==> src/rtl/amb_denetleyici_pkg.sv <==
// amb_denetleyici_pkg: FSM states, branch codes and default widths for the execute controller
package amb_denetleyici_pkg;
  localparam int YAZMAC_BIT = 5;
  localparam int UOP_AMB_BIT = 6;
  typedef enum logic [1:0] {
    BOS   = 2'd0,
    YURUT = 2'd1,
    CIKIS = 2'd2
  } durum_t;
  localparam logic [2:0] DAL_YOK  = 3'd0;
  localparam logic [2:0] DAL_BEQ  = 3'd1;
  localparam logic [2:0] DAL_BNE  = 3'd2;
  localparam logic [2:0] DAL_BLT  = 3'd3;
  localparam logic [2:0] DAL_BGE  = 3'd4;
  localparam logic [2:0] DAL_BLTU = 3'd5;
  localparam logic [2:0] DAL_BGEU = 3'd6;
endpackage

==> src/rtl/amb_denetleyici_dal_cozucu.sv <==
// dal_cozucu: maps a branch type and the ALU compare flags to the taken bit
module dal_cozucu
  import amb_denetleyici_pkg::*;
(
  input  logic [2:0] dal_i,
  input  logic       esittir_i,
  input  logic       kucuktur_i,
  input  logic       kucuktur_isaretsiz_i,
  output logic       atla_o
);
  // each branch type picks one flag or its inverse; none/reserved never jump
  always_comb
    atla_o = (dal_i == DAL_BEQ)  ?  esittir_i :
             (dal_i == DAL_BNE)  ? !esittir_i :
             (dal_i == DAL_BLT)  ?  kucuktur_i :
             (dal_i == DAL_BGE)  ? !kucuktur_i :
             (dal_i == DAL_BLTU) ?  kucuktur_isaretsiz_i :
             (dal_i == DAL_BGEU) ? !kucuktur_isaretsiz_i : 1'b0;
endmodule

==> src/rtl/amb_denetleyici.sv <==
// amb_denetleyici: execute-stage ALU controller; AMB_YONLENDIRME_EN enables forwarding from the output register
module amb_denetleyici
  import amb_denetleyici_pkg::*;
#(
  parameter int VERI_BIT   = 32,
  parameter int UOP_BIT    = UOP_AMB_BIT,
  parameter int YAZMAC_BIT = amb_denetleyici_pkg::YAZMAC_BIT
) (
  input  logic                  clk_i,
  input  logic                  rst_i,
  input  logic                  temizle_i,
  input  logic                  giris_gecerli_i,
  output logic                  giris_hazir_o,
  input  logic [UOP_BIT-1:0]    giris_kod_i,
  input  logic [VERI_BIT-1:0]   giris_islec1_i,
  input  logic [VERI_BIT-1:0]   giris_islec2_i,
  input  logic [YAZMAC_BIT-1:0] giris_rs1_i,
  input  logic [YAZMAC_BIT-1:0] giris_rs2_i,
  input  logic [YAZMAC_BIT-1:0] giris_rd_i,
  input  logic                  giris_yaz_i,
  input  logic [2:0]            giris_dal_i,
  input  logic [VERI_BIT-1:0]   giris_hedef_i,
  output logic [UOP_BIT-1:0]    amb_kod_o,
  output logic                  amb_gecerli_o,
  output logic [VERI_BIT-1:0]   amb_islec1_o,
  output logic [VERI_BIT-1:0]   amb_islec2_o,
  input  logic [VERI_BIT-1:0]   amb_sonuc_i,
  input  logic                  amb_sonuc_gecerli_i,
  input  logic                  amb_esittir_i,
  input  logic                  amb_kucuktur_i,
  input  logic                  amb_kucuktur_isaretsiz_i,
  output logic                  cikis_gecerli_o,
  input  logic                  cikis_hazir_i,
  output logic [VERI_BIT-1:0]   cikis_sonuc_o,
  output logic [YAZMAC_BIT-1:0] cikis_rd_o,
  output logic                  cikis_yaz_o,
  output logic                  cikis_dal_atla_o,
  output logic [VERI_BIT-1:0]   cikis_dal_hedef_o
);
  durum_t                r_durum;
  logic                  r_amb_gecerli;
  logic                  r_cikis_gecerli;
  logic [UOP_BIT-1:0]    r_kod;
  logic [VERI_BIT-1:0]   r_islec1;
  logic [VERI_BIT-1:0]   r_islec2;
  logic [YAZMAC_BIT-1:0] r_rd;
  logic                  r_yaz;
  logic [2:0]            r_dal;
  logic [VERI_BIT-1:0]   r_hedef;
  logic [VERI_BIT-1:0]   r_sonuc;
  logic [YAZMAC_BIT-1:0] r_cikis_rd;
  logic                  r_cikis_yaz;
  logic                  r_atla;
  logic [VERI_BIT-1:0]   r_cikis_hedef;
  logic                  w_kabul;
  logic                  w_atla;
  logic [VERI_BIT-1:0]   w_islec1;
  logic [VERI_BIT-1:0]   w_islec2;

  // a new packet fits when idle, or when the held result leaves this same cycle
  always_comb begin
    giris_hazir_o = (r_durum == BOS) || (r_durum == CIKIS && cikis_hazir_i);
    w_kabul = giris_gecerli_i && giris_hazir_o;
  end

`ifdef AMB_YONLENDIRME_EN
  logic w_ileri;
  // the result leaving now is the newest value of its rd, so it overrides stale decode operands
  always_comb begin
    w_ileri  = (r_durum == CIKIS) && r_cikis_yaz && (r_cikis_rd != '0);
    w_islec1 = (w_ileri && giris_rs1_i == r_cikis_rd) ? r_sonuc : giris_islec1_i;
    w_islec2 = (w_ileri && giris_rs2_i == r_cikis_rd) ? r_sonuc : giris_islec2_i;
  end
`else
  logic w_unused;
  // without forwarding decode resolves hazards, so source addresses are ignored
  always_comb begin
    w_unused = ^{giris_rs1_i, giris_rs2_i};
    w_islec1 = giris_islec1_i;
    w_islec2 = giris_islec2_i;
  end
`endif

  dal_cozucu u_dal_cozucu (
    .dal_i                (r_dal),
    .esittir_i            (amb_esittir_i),
    .kucuktur_i           (amb_kucuktur_i),
    .kucuktur_isaretsiz_i (amb_kucuktur_isaretsiz_i),
    .atla_o               (w_atla)
  );

  // FSM: latch a packet, hold the ALU inputs until it finishes, then hold the writeback packet
  always_ff @(posedge clk_i or posedge rst_i) begin
    if (rst_i) begin
      r_durum         <= BOS;
      r_amb_gecerli   <= 1'b0;
      r_cikis_gecerli <= 1'b0;
      r_kod           <= '0;
      r_islec1        <= '0;
      r_islec2        <= '0;
      r_rd            <= '0;
      r_yaz           <= 1'b0;
      r_dal           <= '0;
      r_hedef         <= '0;
      r_sonuc         <= '0;
      r_cikis_rd      <= '0;
      r_cikis_yaz     <= 1'b0;
      r_atla          <= 1'b0;
      r_cikis_hedef   <= '0;
    end else if (temizle_i) begin
      r_durum         <= BOS;
      r_amb_gecerli   <= 1'b0;
      r_cikis_gecerli <= 1'b0;
    end else begin
      case (r_durum)
        BOS: if (giris_gecerli_i) begin
          r_durum       <= YURUT;
          r_amb_gecerli <= 1'b1;
        end
        YURUT: if (amb_sonuc_gecerli_i) begin
          r_durum         <= CIKIS;
          r_amb_gecerli   <= 1'b0;
          r_cikis_gecerli <= 1'b1;
          r_sonuc         <= amb_sonuc_i;
          r_cikis_rd      <= r_rd;
          r_cikis_yaz     <= r_yaz;
          r_atla          <= w_atla;
          r_cikis_hedef   <= r_hedef;
        end
        CIKIS: if (cikis_hazir_i) begin
          r_durum         <= giris_gecerli_i ? YURUT : BOS;
          r_amb_gecerli   <= giris_gecerli_i;
          r_cikis_gecerli <= 1'b0;
        end
        default: r_durum <= BOS;
      endcase
      if (w_kabul) begin
        r_kod    <= giris_kod_i;
        r_islec1 <= w_islec1;
        r_islec2 <= w_islec2;
        r_rd     <= giris_rd_i;
        r_yaz    <= giris_yaz_i;
        r_dal    <= giris_dal_i;
        r_hedef  <= giris_hedef_i;
      end
    end
  end

  // every ALU-facing and writeback output comes straight from a register
  always_comb begin
    amb_gecerli_o     = r_amb_gecerli;
    amb_kod_o         = r_kod;
    amb_islec1_o      = r_islec1;
    amb_islec2_o      = r_islec2;
    cikis_gecerli_o   = r_cikis_gecerli;
    cikis_sonuc_o     = r_sonuc;
    cikis_rd_o        = r_cikis_rd;
    cikis_yaz_o       = r_cikis_yaz;
    cikis_dal_atla_o  = r_atla;
    cikis_dal_hedef_o = r_cikis_hedef;
  end
endmodule

==> config.mk <==
export PLATFORM = ihp-sg13g2
export DESIGN_NAME = amb_denetleyici
export DESIGN_NICKNAME = d
export VERILOG_FILES = /design/src/rtl/amb_denetleyici_pkg.sv /design/src/rtl/amb_denetleyici_dal_cozucu.sv /design/src/rtl/amb_denetleyici.sv
export SDC_FILE = /design/constraint.sdc
export NUM_CORES = 1
export LEC_CHECK = 0
export ABC_AREA = 1
export BUFFER_PORTS_ARGS = -buffer_cell sg13g2_buf_2
export CAP_MARGIN = 10
export CORE_UTILIZATION = 45
export DETAILED_ROUTE_END_ITERATION = 8
export HOLD_SLACK_MARGIN = 0.15
export PLACE_DENSITY = 0.84
export SLEW_MARGIN = 10
export SYNTH_ARGS = -nofsm -noshare
export SYNTH_HDL_FRONTEND = slang
export SYNTH_SLANG_ARGS = --single-unit
==> constraint.sdc <==
create_clock -name clk_i -period 4.8 [get_ports clk_i]
set_clock_uncertainty 0.1 [all_clocks]
set_input_delay 0 -clock clk_i [delete_from_list [all_inputs] [get_ports clk_i]]
set_output_delay 0 -clock clk_i [all_outputs]
set_load 0.005 [all_outputs]
# After elaboration in Yosys (flattened, before gate mapping)
# Index checks and enable logic that the tools add are counted.
# totals
register_bits,186
latchBits,0
mem_bits_rw,0
romBits,0
in_bits,162
out_inout_bits,144
wordCells,62
memories,0
# classes
n_addsub,0
multipliers,0
div,0
magnitude_cmp,0
n_eq_ne,11
n_shift,0
n_mux,21
n_bitwise,1
n_reduce_logical,14
# ops
cell,count
$mux W1,14
$eq A3 B3 Y1 const B,3
$ne A3 B3 Y1 const B,3
$reduce_and A3 Y1,3
$mux W2,4
$eq A3 B2 Y1 const B,2
$pmux W2 S3,1
$reduce_and A4 Y1,1
$reduce_bool A4 Y1,1
$eq A3 B1 Y1 const B,1
$logic_not A1 Y1,3
$pmux W1 S3,1
$reduce_bool A3 Y1,1
$eq A2 B1 Y1 const B,1
$eq A2 B2 Y1 const B,1
$logic_and A1 B1 Y1,2
$logic_not A2 Y1,1
$pmux W1 S2,1
$reduce_and A2 Y1,1
$logic_or A1 B1 Y1,1
$not A1 Y1,1

# Longest topological paths before layout
# Gate-level depths: netlist of run 1.
# depth
ltp_word,7
depth_mapped,9
ltp_nobuf,6

# Modules after synthesis
# A second synthesis of run 1 with hierarchy kept.
# unflattened
hier_cells,704
area_unflattened_um2,13727.8
# by_module_without_submodules
module,instances,cells_each,area_each_um2,seq_area_each_um2
amb_denetleyici,1,688,13598.9,9111.9
dal_cozucu,1,16,128.8,0.0

# Worst setup path after synthesis of run 1
# Ideal clock, no wire load.
# synth_timing
path_kind,register to register
from,register r_durum[1]
to,register r_islec1[0] (netlist: amb_islec1_o[0])
setup_ns,0.127
arrival_ns,0.760
required_ns,4.573
path_slack_ns,3.814
stages_incl_launch_ff,10
n_path_buf,3
period_less_slack_ns,0.986
path_cell_list,dfrbpq_1 > inv_4 > nor2_2 > nor2_2 > nand3_1 > buf_4 > buf_8 > buf_4 > nand2_1 > o21ai_1
# synth_between
elab_chain_len,5
word_cells_on_any_way,6
classes_between,eq/ne (1); reduce/logical (5)
# synth_rtl
item,line,source
from (decl),amb_denetleyici.sv:40,durum_t r_durum;
from (signal assigned),amb_denetleyici.sv:131,r_durum <= giris_gecerli_i ? YURUT : BOS;
$eq A2 B2 Y1,amb_denetleyici.sv:62,giris_hazir_o = (r_durum == BOS) || (r_durum == CIKIS && cikis_hazir_i);
$logic_and A1 B1 Y1,amb_denetleyici.sv:62,
$logic_or A1 B1 Y1 *,amb_denetleyici.sv:62,
via giris_hazir_o,amb_denetleyici.sv:13,"output logic giris_hazir_o,"
$logic_and A1 B1 Y1 *,amb_denetleyici.sv:63,w_kabul = giris_gecerli_i && giris_hazir_o;
$reduce_and A2 Y1 (no source line) *,n/a,
to (signal assigned),amb_denetleyici.sv:139,r_islec1 <= w_islec1;
to (decl),amb_denetleyici.sv:44,logic [VERI_BIT-1:0] r_islec1;
# Mark *: on every way through the listed nets, which the timed path passes. The rest lies on a longest branch.
# A chain may end at the register's enable or synchronous reset.

# Worst setup path after layout of run 1
# layout_timing
from,register r_durum[1]
to,register r_islec2[23] (netlist: amb_islec2_o[23])
# layout_between
elab_chain_len,5
word_cells_on_any_way,6
classes_between,eq/ne (1); reduce/logical (5)
# layout_rtl
item,line,source
$eq A2 B2 Y1,amb_denetleyici.sv:62,
$logic_and A1 B1 Y1,amb_denetleyici.sv:62,
$logic_or A1 B1 Y1 *,amb_denetleyici.sv:62,
$logic_and A1 B1 Y1 *,amb_denetleyici.sv:63,
$reduce_and A2 Y1 (no source line) *,n/a,
to (signal assigned),amb_denetleyici.sv:140,r_islec2 <= w_islec2;
to (decl),amb_denetleyici.sv:45,logic [VERI_BIT-1:0] r_islec2;
# Mark *: on every way between the ends. The rest lies on a longest branch, timed or not.

==> results of run 1 <==
stage by stage:
stage                     setup slack [ns]   util  std cells  cell area (um^2)  total power, mW
final                                 2.45  0.788       1424             23200             5.05
after global routing                  2.32  0.788       1424             23200             5.19
after CTS                             2.74  0.728       1317             21500             4.85
after detailed placement              2.76  0.554       1042             16300             3.26
after global placement                2.84  0.554       1042             16300             3.23
after floorplan                       1.34      -        700             13600             2.92
cell usage after synthesis:
cell / number / share of area
nor3_1: 3 / 0.0020
nand4_1: 1 / 0.00080
a21oi_1: 39 / 0.026
nand2_1: 120 / 0.064
mux2_1: 35 / 0.047
nor3_2: 1 / 0.0012
inv_1: 118 / 0.047
buf_4: 17 / 0.018
buf_8: 9 / 0.016
nor2_2: 2 / 0.0016
dfrbpq_1: 186 / 0.67
inv_4: 1 / 0.00080
a22oi_1: 2 / 0.0016
o21ai_1: 110 / 0.073
buf_2: 11 / 0.0073
nor2_1: 42 / 0.022
nand3_1: 3 / 0.0020
power breakdown:
part | total (mW) | internal [mW] | switching [mW]
clock network | 1.51 | 0.993 | 0.514
registers | 2.69 | 2.55 | 0.142
logic | 0.845 | 0.470 | 0.375
total | 5.05 | 4.01 | 1.03
state kept, by name, indices dropped and copies added, names as in the netlist:
register,count
amb_islec2_o,32
r_durum,2
amb_islec1_o,32
r_hedef,32
amb_gecerli_o,1
cikis_gecerli_o,1
r_dal,3
cikis_yaz_o,1
cikis_dal_atla_o,1
cikis_dal_hedef_o,32
cikis_sonuc_o,32
r_yaz,1
amb_kod_o,6
cikis_rd_o,5
r_rd,5
cell families after synthesis:
group                  share of synthesized area
flip-flops                                 0.669
AND/OR/NAND/NOR                           0.0940
multiplexers                              0.0467
AO/OA/AOI/OAI                              0.101
buffers and inverters                     0.0890
worst max-delay path, cell delays in order, from the launching register on:
cell	delay [ns]
dfrbpq_1	0.23
inv_4	0.05
nor2_2	0.07
nor2_2	0.05
nand3_1	0.13
buf_1	0.24
buf_1	0.20
buf_1	0.20
buf_1	0.19
buf_1	0.21
buf_1	0.18
buf_1	0.18
nand2_1	0.10
o21ai_1	0.07
worst max path at each step:
stage | end | slack, ns | cells past startpoint
global route | amb_islec2_o[23] | 2.32 | 13
detailed placement | amb_islec1_o[0] | 2.76 | 13
floorplan | amb_gecerli_o | 1.34 | 1
CTS | amb_islec1_o[0] | 2.74 | 13
finish | amb_islec2_o[23] | 2.45 | 13
global placement | amb_islec2_o[28] | 2.84 | 13
layout make-up:
class	instances	area [um^2]
timing repair buffer	706	8630
clock inverter	6	32.7
clock buffer	49	1500
inverter	119	653
multi-input combinational	358	3290
fill	915	6260
sequential	186	9110
per-layer routing:
metal	GRT usage	up-vias	routed length, um
Metal4	0.0173	12	4590
Metal1	-	3803	-
Metal2	0.312	4104	25300
Metal5	0	-	71
Metal3	0.169	568	18000
repair_timing:
item                      CTS  global route
hold endpoints to repair  180            70
setup buffers               0             0
hold buffers              220           107
==> impl_results.md, run 1 <==
- Global-route wire length before repair: 59.3 mm
- Die area: between 40,000 and 50,000 um^2
- Max Cap Viol: 0
- Flops & latches, synth: 186
- RR Endpoint: amb_islec2_o[23]
- Final Hold Slack: approximately 0.19 ns
- Slew Limit Headroom: 0.883
- Max Transition Viols Final: 0
- Input/output buffers: slightly below 300
- Clock transition at the registers of the reported paths: around 0.03 ns
- Clk buf depth: 3
- Core ar.: slightly below 30,000 um^2
- Starting DRT DRC Count: ~900
- Initial antenna violation count: 0
- WHS Path Cells: 2
- TritonCTS Buffers: 49
- Mapped Avg Cell Area: roughly 19 um^2
- Worst Hold Launch: cikis_dal_hedef_o[13]
- # rows: 45
- Root Driver: buf_8
- PwrDens: around 220 nW/um^2
- Leakage power: 693 nW
- Avg WL per Cell: ~34 um
- Final setup viols: 0
- Routed wire length: 47.9 mm
- # Taps: 0
- Final hold violations: 0
- Most common cell after layout, fill and taps aside: dlygate4sd3_1
- Setup crit start kind: flip-flop
- Synth-to-Final Area Change: 70.6%
- Worst-Margin Slew: between 0.2 and 0.3 ns
- Max-fanout violation count: 1
- Fin crit share: 0.490
- Overflow after GRT: 0
- R2R Setup Slk: around 2.5 ns
- Vias in the first global route: approximately 7,600
- Pre-Repair DR Iteration Count: 4
- RSZ-0062 raised after global routing: false
- Residual DRC: 0
- Fin crit period: roughly 2.3 ns
- Worst skew pair latency: 0.37 ns
- Commonest cells after routing, fill and taps aside: dlygate4sd3_1, buf_2, dfrbpq_1
- Placer Congestion: 0.609
- Mapped Area: 13,600 um^2
- CTS resizes: 0
- Reg2Reg Depth: 13
- Die Y: 209 um
- Failing checks: fanout limit
- Crit. Startpoint: r_durum[1]
- Worst-path maximum fanout: 8
- DP HPWL: about 23 mm
- Ant. Diodes: 0
- Setup TNS: 0 ns
- Hold Path Class: reg2reg
- Via density: ~6.0
- CP arrival: approximately 2.5 ns
- Via count: roughly 8,500
- Clk sinks: 186
- Yosys warnings: 1
- Status: finished with violations
- Crit path kind: reg2reg
- Peak VDD IR: between 3000 and 4000 uV
- Largest net degree at the start of global routing: 17
- Die X: about 210 um
- Required time worst endpoint: a little under 5 ns
- Post-synthesis cell type count: 17
- Syn_nets: 862
- CTS tree: built
- Sequential fraction of the synthesis area: 0.669
- Hold Path End: cikis_dal_hedef_o[13]
- Initial Util: 0.462
- Fmax: around 430 MHz
- Fin nets: 1,582
- Post-route ant nets: 0
- CP Capture Type: flip-flop
- Total GRT Usage: 0.120
- Post-Syn Instances: 700
- Reg2reg start: r_durum[1]
- # IOs: 306
- Fraction of final layout cells sized beyond drive strength 1: 0.246
- H-tree levels: 5
Note: power is estimated with default switching activity, not from simulation.
==> run 2, diff against run 1 <==
--- a/config.mk
+++ b/config.mk
@@ -5,13 +5,13 @@
 export SDC_FILE = /design/constraint.sdc
 export NUM_CORES = 1
 export LEC_CHECK = 0
-export ABC_AREA = 1
+export ABC_AREA = 0
 export BUFFER_PORTS_ARGS = -buffer_cell sg13g2_buf_2
 export CAP_MARGIN = 10
 export CORE_UTILIZATION = 45
 export DETAILED_ROUTE_END_ITERATION = 8
 export HOLD_SLACK_MARGIN = 0.15
-export PLACE_DENSITY = 0.84
+export PLACE_DENSITY = 0.87
 export SLEW_MARGIN = 10
 export SYNTH_ARGS = -nofsm -noshare
 export SYNTH_HDL_FRONTEND = slang
==> constraint.sdc (replaced) <==
create_clock -name clk_i -period 1.95 [get_ports clk_i]
set_clock_uncertainty 0.1 [all_clocks]
set_input_delay 0 -clock clk_i [delete_from_list [all_inputs] [get_ports clk_i]]
set_output_delay 0 -clock clk_i [all_outputs]
set_load 0.005 [all_outputs]
==> run 2 against run 1 <==
  * Flip-flop and latch count stayed put
  * Setup slack worse by 2.3 ns
  * Highest routed layer unchanged
  * Core utilization is 0.33 points lower
  * Largest cell class unchanged
  * The flow still finishes with violations (fanout limit)
  * Maximum frequency is 30% higher
  * Critical path type unchanged
==> impl_results.md, run 2 <==
- Via count: 6,730 (was 8,487)
- Clk buf depth: 3 (unchanged)
- Cell with the most instances after synthesis: dfrbpq_1 (unchanged)
- Top cells by instance count after synthesis: dfrbpq_1, mux2_1, buf_8 (was dfrbpq_1, nand2_1, inv_1)
- Design Area, Final: 22,900 um^2 (was 23,200 um^2)
- Final setup viols: 0 (unchanged)
- DP HPWL: 21.1 mm (was 22.9 mm)
- Reg2reg start: r_durum[0] (was r_durum[1])
- Hold Path Class: reg2reg (unchanged)
- Input/output buffers: 295 (unchanged)
- Slew Limit Headroom: 0.887 (was 0.883)
- Failing checks: fanout limit (unchanged)
- Worst Hold Launch: r_yaz (was cikis_dal_hedef_o[13])
- TritonCTS Buffers: 49 (unchanged)
- Total GRT Usage: 0.103 (was 0.120)
- Fin nets: 1,311 (was 1,582)
- Clock transition at the registers of the reported paths: 0.03 ns (about the same)
- Commonest cells after routing, fill and taps aside: dlygate4sd3_1, buf_2, dfrbpq_1 (unchanged)
- Largest net degree at the start of global routing: 17 (unchanged)
- Sequential fraction of the synthesis area: 0.682 (was 0.669)
- Mapped Avg Cell Area: 31.4 um^2 (was 19.4 um^2)
- Setup TNS: 0 ns (unchanged)
- Ys flop type: dfrbpq_1 (unchanged)
- Worst setup path endpoint: cikis_sonuc_o[4] (was amb_islec2_o[23])
- Pre-Repair DR Iteration Count: 5 (was 4)
- Mapped Area: 13,400 um^2 (was 13,600 um^2)
- Core ar.: 29,200 um^2 (was 29,500 um^2)
- Fin crit period: 1.81 ns (was 2.35 ns)
- Post-synthesis cell type count: 19 (was 17)
- Overflow after GRT: 0 (unchanged)
- # Taps: 0 (unchanged)
- CP Capture Type: flip-flop (unchanged)
- Top-area cell type share of the netlist area: 0.682 (was 0.669)
- Synth area leaders: dfrbpq_1, mux2_1, buf_16 (was dfrbpq_1, o21ai_1, nand2_1)
- CTS tree: built (unchanged)
- Fin crit share: 0.926 (was 0.490)
- Flops & latches, synth: 186 (unchanged)
- Synth-to-Final Area Change: 71.7% (was 70.6%)
- CP arrival: 1.96 ns (was 2.47 ns)
- Vias in the first global route: 6,038 (was 7,555)
- Clk sinks: 186 (unchanged)
- Via density: 5.84 (was 5.96)
- Placer Congestion: 0.606 (was 0.609)
- Crit path kind: reg2reg (unchanged)
- Initial Util: 0.457 (was 0.462)
- CTS resizes: 0 (unchanged)
- Syn_nets: 587 (was 862)
- Routed wire length: 42.4 mm (was 47.9 mm)
- Final hold violations: 0 (unchanged)
- Max Cap Viol: 0 (unchanged)
- Peak VDD IR: 4860 uV (was 3600 uV)
- Worst-path maximum fanout: 8 (unchanged)
- H-tree levels: 5 (unchanged)
- Residual DRC: 0 (unchanged)
- Starting DRT DRC Count: 444 (was 895)
- Crit. Startpoint: r_durum[0] (was r_durum[1])
- RSZ-0062 raised after global routing: false (unchanged)
- Leakage power: 698 nW (was 693 nW)
- PwrDens: 554 nW/um^2 (was 217 nW/um^2)
- Global-route wire length before repair: 49.0 mm (was 59.3 mm)
- Required time worst endpoint: 2.10 ns (was 4.92 ns)
- Reg2Reg Depth: 6 (was 13)
- Root Driver: buf_8 (unchanged)
- # rows: 45 (unchanged)
- Die Y: 207 um (was 209 um)
- R2R Setup Slk: 0.14 ns (was 2.45 ns)
- Max-fanout violation count: 1 (unchanged)
- Worst-Margin Slew: 0.284 ns (was 0.294 ns)
- Most common cell after layout, fill and taps aside: dlygate4sd3_1 (unchanged)
- Setup crit start kind: flip-flop (unchanged)
- Initial antenna violation count: 0 (unchanged)
- Post-route ant nets: 0 (unchanged)
- Cell taking the most area after synthesis: dfrbpq_1 (unchanged)
- Die X: 207 um (was 209 um)
- Fraction of final layout cells sized beyond drive strength 1: 0.316 (was 0.246)
- # IOs: 306 (unchanged)
- Ant. Diodes: 0 (unchanged)
- Placed Area: 15,900 um^2 (was 16,300 um^2)
- Yosys warnings: 1 (unchanged)
- Worst skew pair latency: 0.36 ns (was 0.37 ns)
- Post-Syn Instances: 425 (was 700)
- Fmax: 554 MHz (was 426 MHz)
- Status: finished with violations (unchanged)
- RR Endpoint: cikis_sonuc_o[4] (was amb_islec2_o[23])
- Max Transition Viols Final: 0 (unchanged)
- Die area: 43,000 um^2 (was 43,600 um^2)
- Avg WL per Cell: 36.8 um (was 33.7 um)
- Filler cells: 888 (was 915)
[run 2: cell count changes after synthesis, sizes merged, moves of 2 or more]
cell and change:
inv -115, a21oi -37, buf -14, nand3 -3, nor2b +5, mux2 +146
nand2 -117, nor3 -2, o21ai -105, nor2 -37
[run 2: final cells by class]
cell class | instances | area, um^2 | share of cell area
Multi-Input combinational cell | 212 | 3570 | 0.156
Clock inverter | 6 | 32.7 | 0.00142
Inverter | 4 | 23.6 | 0.00103
Clock buffer | 49 | 1500 | 0.0656
Timing Repair Buffer | 696 | 8680 | 0.379
Sequential cell | 186 | 9110 | 0.397
[run 2: worst min path at each step]
stage,slack (ns),to,cells after the start
CTS,-0.29,cikis_sonuc_o[11],2
global route,0.20,cikis_yaz_o,1
finish,0.21,cikis_yaz_o,1
detailed placement,0.09,amb_islec1_o[15],2
global placement,0.09,r_hedef[4],2
floorplan,-0.006,giris_hazir_o,2
[run 2: stage by stage]
stage                     hold WS, ns  worst slack [ns]  utilization  std cells  power [mW]
after floorplan              -0.00606            0.0375            -        425        7.38
after global placement         0.0887             0.430        0.545        764        8.23
after detailed placement       0.0892             0.399        0.545        764        8.28
after CTS                      -0.292             0.132        0.690        984        12.2
after global routing            0.196            0.0770        0.784       1153        13.1
final                           0.207             0.144        0.784       1153        12.7
[run 2: critical path, stage by stage (launching register included)]
cell and delay [ns]:
dfrbpq_1 0.27, nand3b_1 0.25, nor2_2 0.11, buf_8 0.10, buf_1 0.23, mux2_1 0.22
dlygate4sd3_1 0.40
[run 2: power by group]
| part | switching (mW) | internal (mW) | total (mW) |
|---|---|---|---|
| clock | 1.26 | 2.44 | 3.71 |
| combinational | 0.747 | 1.46 | 2.20 |
| sequential | 0.406 | 6.38 | 6.79 |
[run 2: metal layers]
| metal | up-vias | share of wire | track usage | wire [um] |
|---|---|---|---|---|
| Metal5 | - | 0.00017 | 0 | 7 |
| Metal2 | 3333 | 0.58 | 0.272 | 24500 |
| Metal1 | 3121 | - | - | - |
| Metal3 | 274 | 0.36 | 0.149 | 15400 |
| Metal4 | 2 | 0.060 | 0.00518 | 2540 |
[run 2: cells by family after synthesis]
kind of cell    count (synthesis)  synth area share
flops                         186             0.682
mux                           181             0.246
buf+inv                        27            0.0503
simple gates                   21            0.0144
compound gates                 10           0.00719
[run 2: timing repair]
| action | CTS | global route |
|---|---|---|
| endpoints found under the hold margin | 202 | 120 |
| setup buffers | 0 | 2 |
| hold buffers | 165 | 167 |
| setup endpoints to repair | 0 | 2 |
==> run 3, diff against run 2 <==
--- a/config.mk
+++ b/config.mk
@@ -8,10 +8,12 @@
 export ABC_AREA = 0
 export BUFFER_PORTS_ARGS = -buffer_cell sg13g2_buf_2
 export CAP_MARGIN = 10
+export CORE_ASPECT_RATIO = 0.6
 export CORE_UTILIZATION = 45
 export DETAILED_ROUTE_END_ITERATION = 8
 export HOLD_SLACK_MARGIN = 0.15
 export PLACE_DENSITY = 0.87
+export RECOVER_POWER = 100
 export SLEW_MARGIN = 10
 export SYNTH_ARGS = -nofsm -noshare
 export SYNTH_HDL_FRONTEND = slang
==> run 3 against run 2 <==
  * The flow still finishes with violations (fanout limit)
  * Final area shrank 2.6%
  * Setup slack better by 0.040 ns
  * Largest cell class unchanged
  * Register-to-register slack better by 0.04 ns
  * Count of clock-buffer cells in the layout is the same
  * Core utilization is 0.087 points lower
  * Critical endpoint is now r_hedef[12]
  * Largest power group unchanged
==> impl_results.md, run 3 (synthesis results as in run 2) <==
- Placed Cells: 766 (was 764)
- Required time worst endpoint: 2.09 ns (was 2.10 ns)
- Commonest cells after routing, fill and taps aside: dlygate4sd3_1, buf_1, dfrbpq_1 (was dlygate4sd3_1, buf_2, dfrbpq_1)
- Avg WL per Cell: 38.2 um (was 36.8 um)
- # Taps: 0 (unchanged)
- Die X: 257 um (was 207 um)
- Root Driver: buf_8 (unchanged)
- Clk sinks: 186 (unchanged)
- Hold Path Class: in2reg (was reg2reg)
- CP arrival: 1.91 ns (was 1.96 ns)
- Setup TNS: 0 ns (unchanged)
- PwrDens: 560 nW/um^2 (was 554 nW/um^2)
- Clock transition at the registers of the reported paths: 0.03 ns (about the same)
- Via count: 6,702 (was 6,730)
- Design Area, Final: 22,300 um^2 (was 22,900 um^2)
- Setup crit start kind: flip-flop (unchanged)
- Worst-path maximum fanout: 8 (unchanged)
- Residual DRC: 0 (unchanged)
- CTS tree: built (unchanged)
- Slew Limit Headroom: 0.870 (was 0.887)
- Die Y: 168 um (was 207 um)
- CP Capture Type: flip-flop (unchanged)
- Core ar.: 28,500 um^2 (was 29,200 um^2)
- Post-route ant nets: 0 (unchanged)
- Worst-Margin Slew: 0.326 ns (was 0.284 ns)
- Routed wire length: 43.4 mm (was 42.4 mm)
- Max stage delay on crit path: 0.39 ns (was 0.40 ns)
- Crit path cell chain: nor2b_1, nor4_2, buf_1, buf_1, mux2_1, dlygate4sd3_1 (was nand3b_1, nor2_2, buf_8, buf_1, mux2_1, dlygate4sd3_1)
- Largest net degree at the start of global routing: 17 (unchanged)
- Metal4 routed WL: 1.75 mm (was 2.54 mm)
- Fin nets: 1,295 (was 1,311)
- Metal2 Wirelength: 26.9 mm (was 24.5 mm)
- Via density: 5.89 (was 5.84)
- Most common cell after layout, fill and taps aside: dlygate4sd3_1 (unchanged)
- Final setup viols: 0 (unchanged)
- TritonCTS Buffers: 49 (unchanged)
- Starting DRT DRC Count: 431 (was 444)
- # rows: 34 (was 45)
- Metal3 WL post-DR: 14.8 mm (was 15.4 mm)
- Pre-Repair DR Iteration Count: 4 (was 5)
- Hold buffer count at CTS: 165 (unchanged)
- # IOs: 306 (unchanged)
- Crit path kind: reg2reg (unchanged)
- Fin crit share: 0.906 (was 0.926)
- Initial antenna violation count: 1 (was 0)
- Non-filler cells in the finished layout: 1,137 (was 1,153)
- Input/output buffers: 295 (unchanged)
- Die area: 43,400 um^2 (was 43,000 um^2)
- Synth-to-Final Area Change: 67.2% (was 71.7%)
- CTS resizes: 0 (unchanged)
- DP HPWL: 22.3 mm (was 21.1 mm)
- Final hold violations: 0 (unchanged)
- Max Transition Viols Final: 0 (unchanged)
- Placer Congestion: 0.567 (was 0.606)
- CP dominant cell by count: buf_1
- Status: finished with violations (unchanged)
- Kind of cell adding the most delay to the critical path: buffers and inverters (unchanged)
- Overflow after GRT: 0 (unchanged)
- Post-CTS Setup Inserts: 0 (unchanged)
- Max Cap Viol: 0 (unchanged)
- Leakage power: 659 nW (was 698 nW)
- R2R Setup Slk: 0.18 ns (was 0.14 ns)
- Clk buf depth: 3 (unchanged)
- Slowest cell on the critical path: dlygate4sd3_1 (unchanged)
- Fin crit period: 1.77 ns (was 1.81 ns)
- Placed Area: 15,900 um^2 (unchanged)
- Global-route wire length before repair: 51.1 mm (was 49.0 mm)
- H-tree levels: 5 (unchanged)
- Failing checks: fanout limit (unchanged)
- Ant. Diodes: 0 (unchanged)
- Initial Util: 0.469 (was 0.457)
- Register area: 9110 um^2 (unchanged)
- Total GRT Usage: 0.104 (was 0.103)
- Max-fanout violation count: 1 (unchanged)
- Filler cells: 953 (was 888)
- Worst skew pair latency: 0.37 ns (was 0.36 ns)
- Peak VDD IR: 6130 uV (was 4860 uV)
- Fraction of final layout cells sized beyond drive strength 1: 0.177 (was 0.316)
- Vias in the first global route: 6,121 (was 6,038)
- Fmax: 566 MHz (was 554 MHz)
- Area taken by multi-input logic gates: 3570 um^2 (unchanged)
- WP buf/inv: 3 (unchanged)
run 3: per-layer routing:
layer   global-route usage  part of all wire  up-vias
Metal1                   -                 -     3085
Metal2               0.292              0.62     3407
Metal3               0.141              0.34      210
Metal4            0.000500             0.040        0
Metal5                   0                 0        -
run 3: path summary, 6_finish.rpt:
path | from | to | cells past startpoint
min in group asynchronous | rst_i | amb_kod_o[4] | 4
worst min register to register | cikis_dal_hedef_o[4] | cikis_dal_hedef_o[4] | 1
worst max-delay path | r_durum[1] | r_hedef[12] | 6
worst max register to register | r_durum[1] | r_hedef[12] | 6
max in group asynchronous | rst_i | amb_islec1_o[4] | 6
worst min-delay path | temizle_i | amb_gecerli_o | 4
run 3: cell type report:
class	instances	share of cell area
multi-input combinational	212	0.160
sequential	186	0.408
clock buffer	49	0.0674
inverter	4	0.000975
clock inverter	6	0.00146
timing repair buffer	680	0.362
run 3: metrics by stage:
stage / util / hold slack [ns] / setup WS (ns) / power [mW]
global route: 0.784 / 0.223 / -0.00266 / 12.9
detailed placement: 0.559 / 0.0894 / 0.476 / 8.30
global placement: 0.559 / 0.0828 / 0.504 / 8.24
CTS: 0.708 / -0.286 / 0.255 / 12.2
finish: 0.784 / 0.210 / 0.184 / 12.5
floorplan: - / -0.00606 / 0.0375 / 7.38
run 3: power breakdown:
group	switching [mW]	internal [mW]
clock network	1.28	2.44
registers	0.432	6.38
logic	0.741	1.22
total	2.45	10.0
run 3: tightest hold or removal path: cells and delay by family:
family                 cells  cell delay, ns
AND/OR/NAND/NOR            2            0.16
buffers and inverters      2            0.47
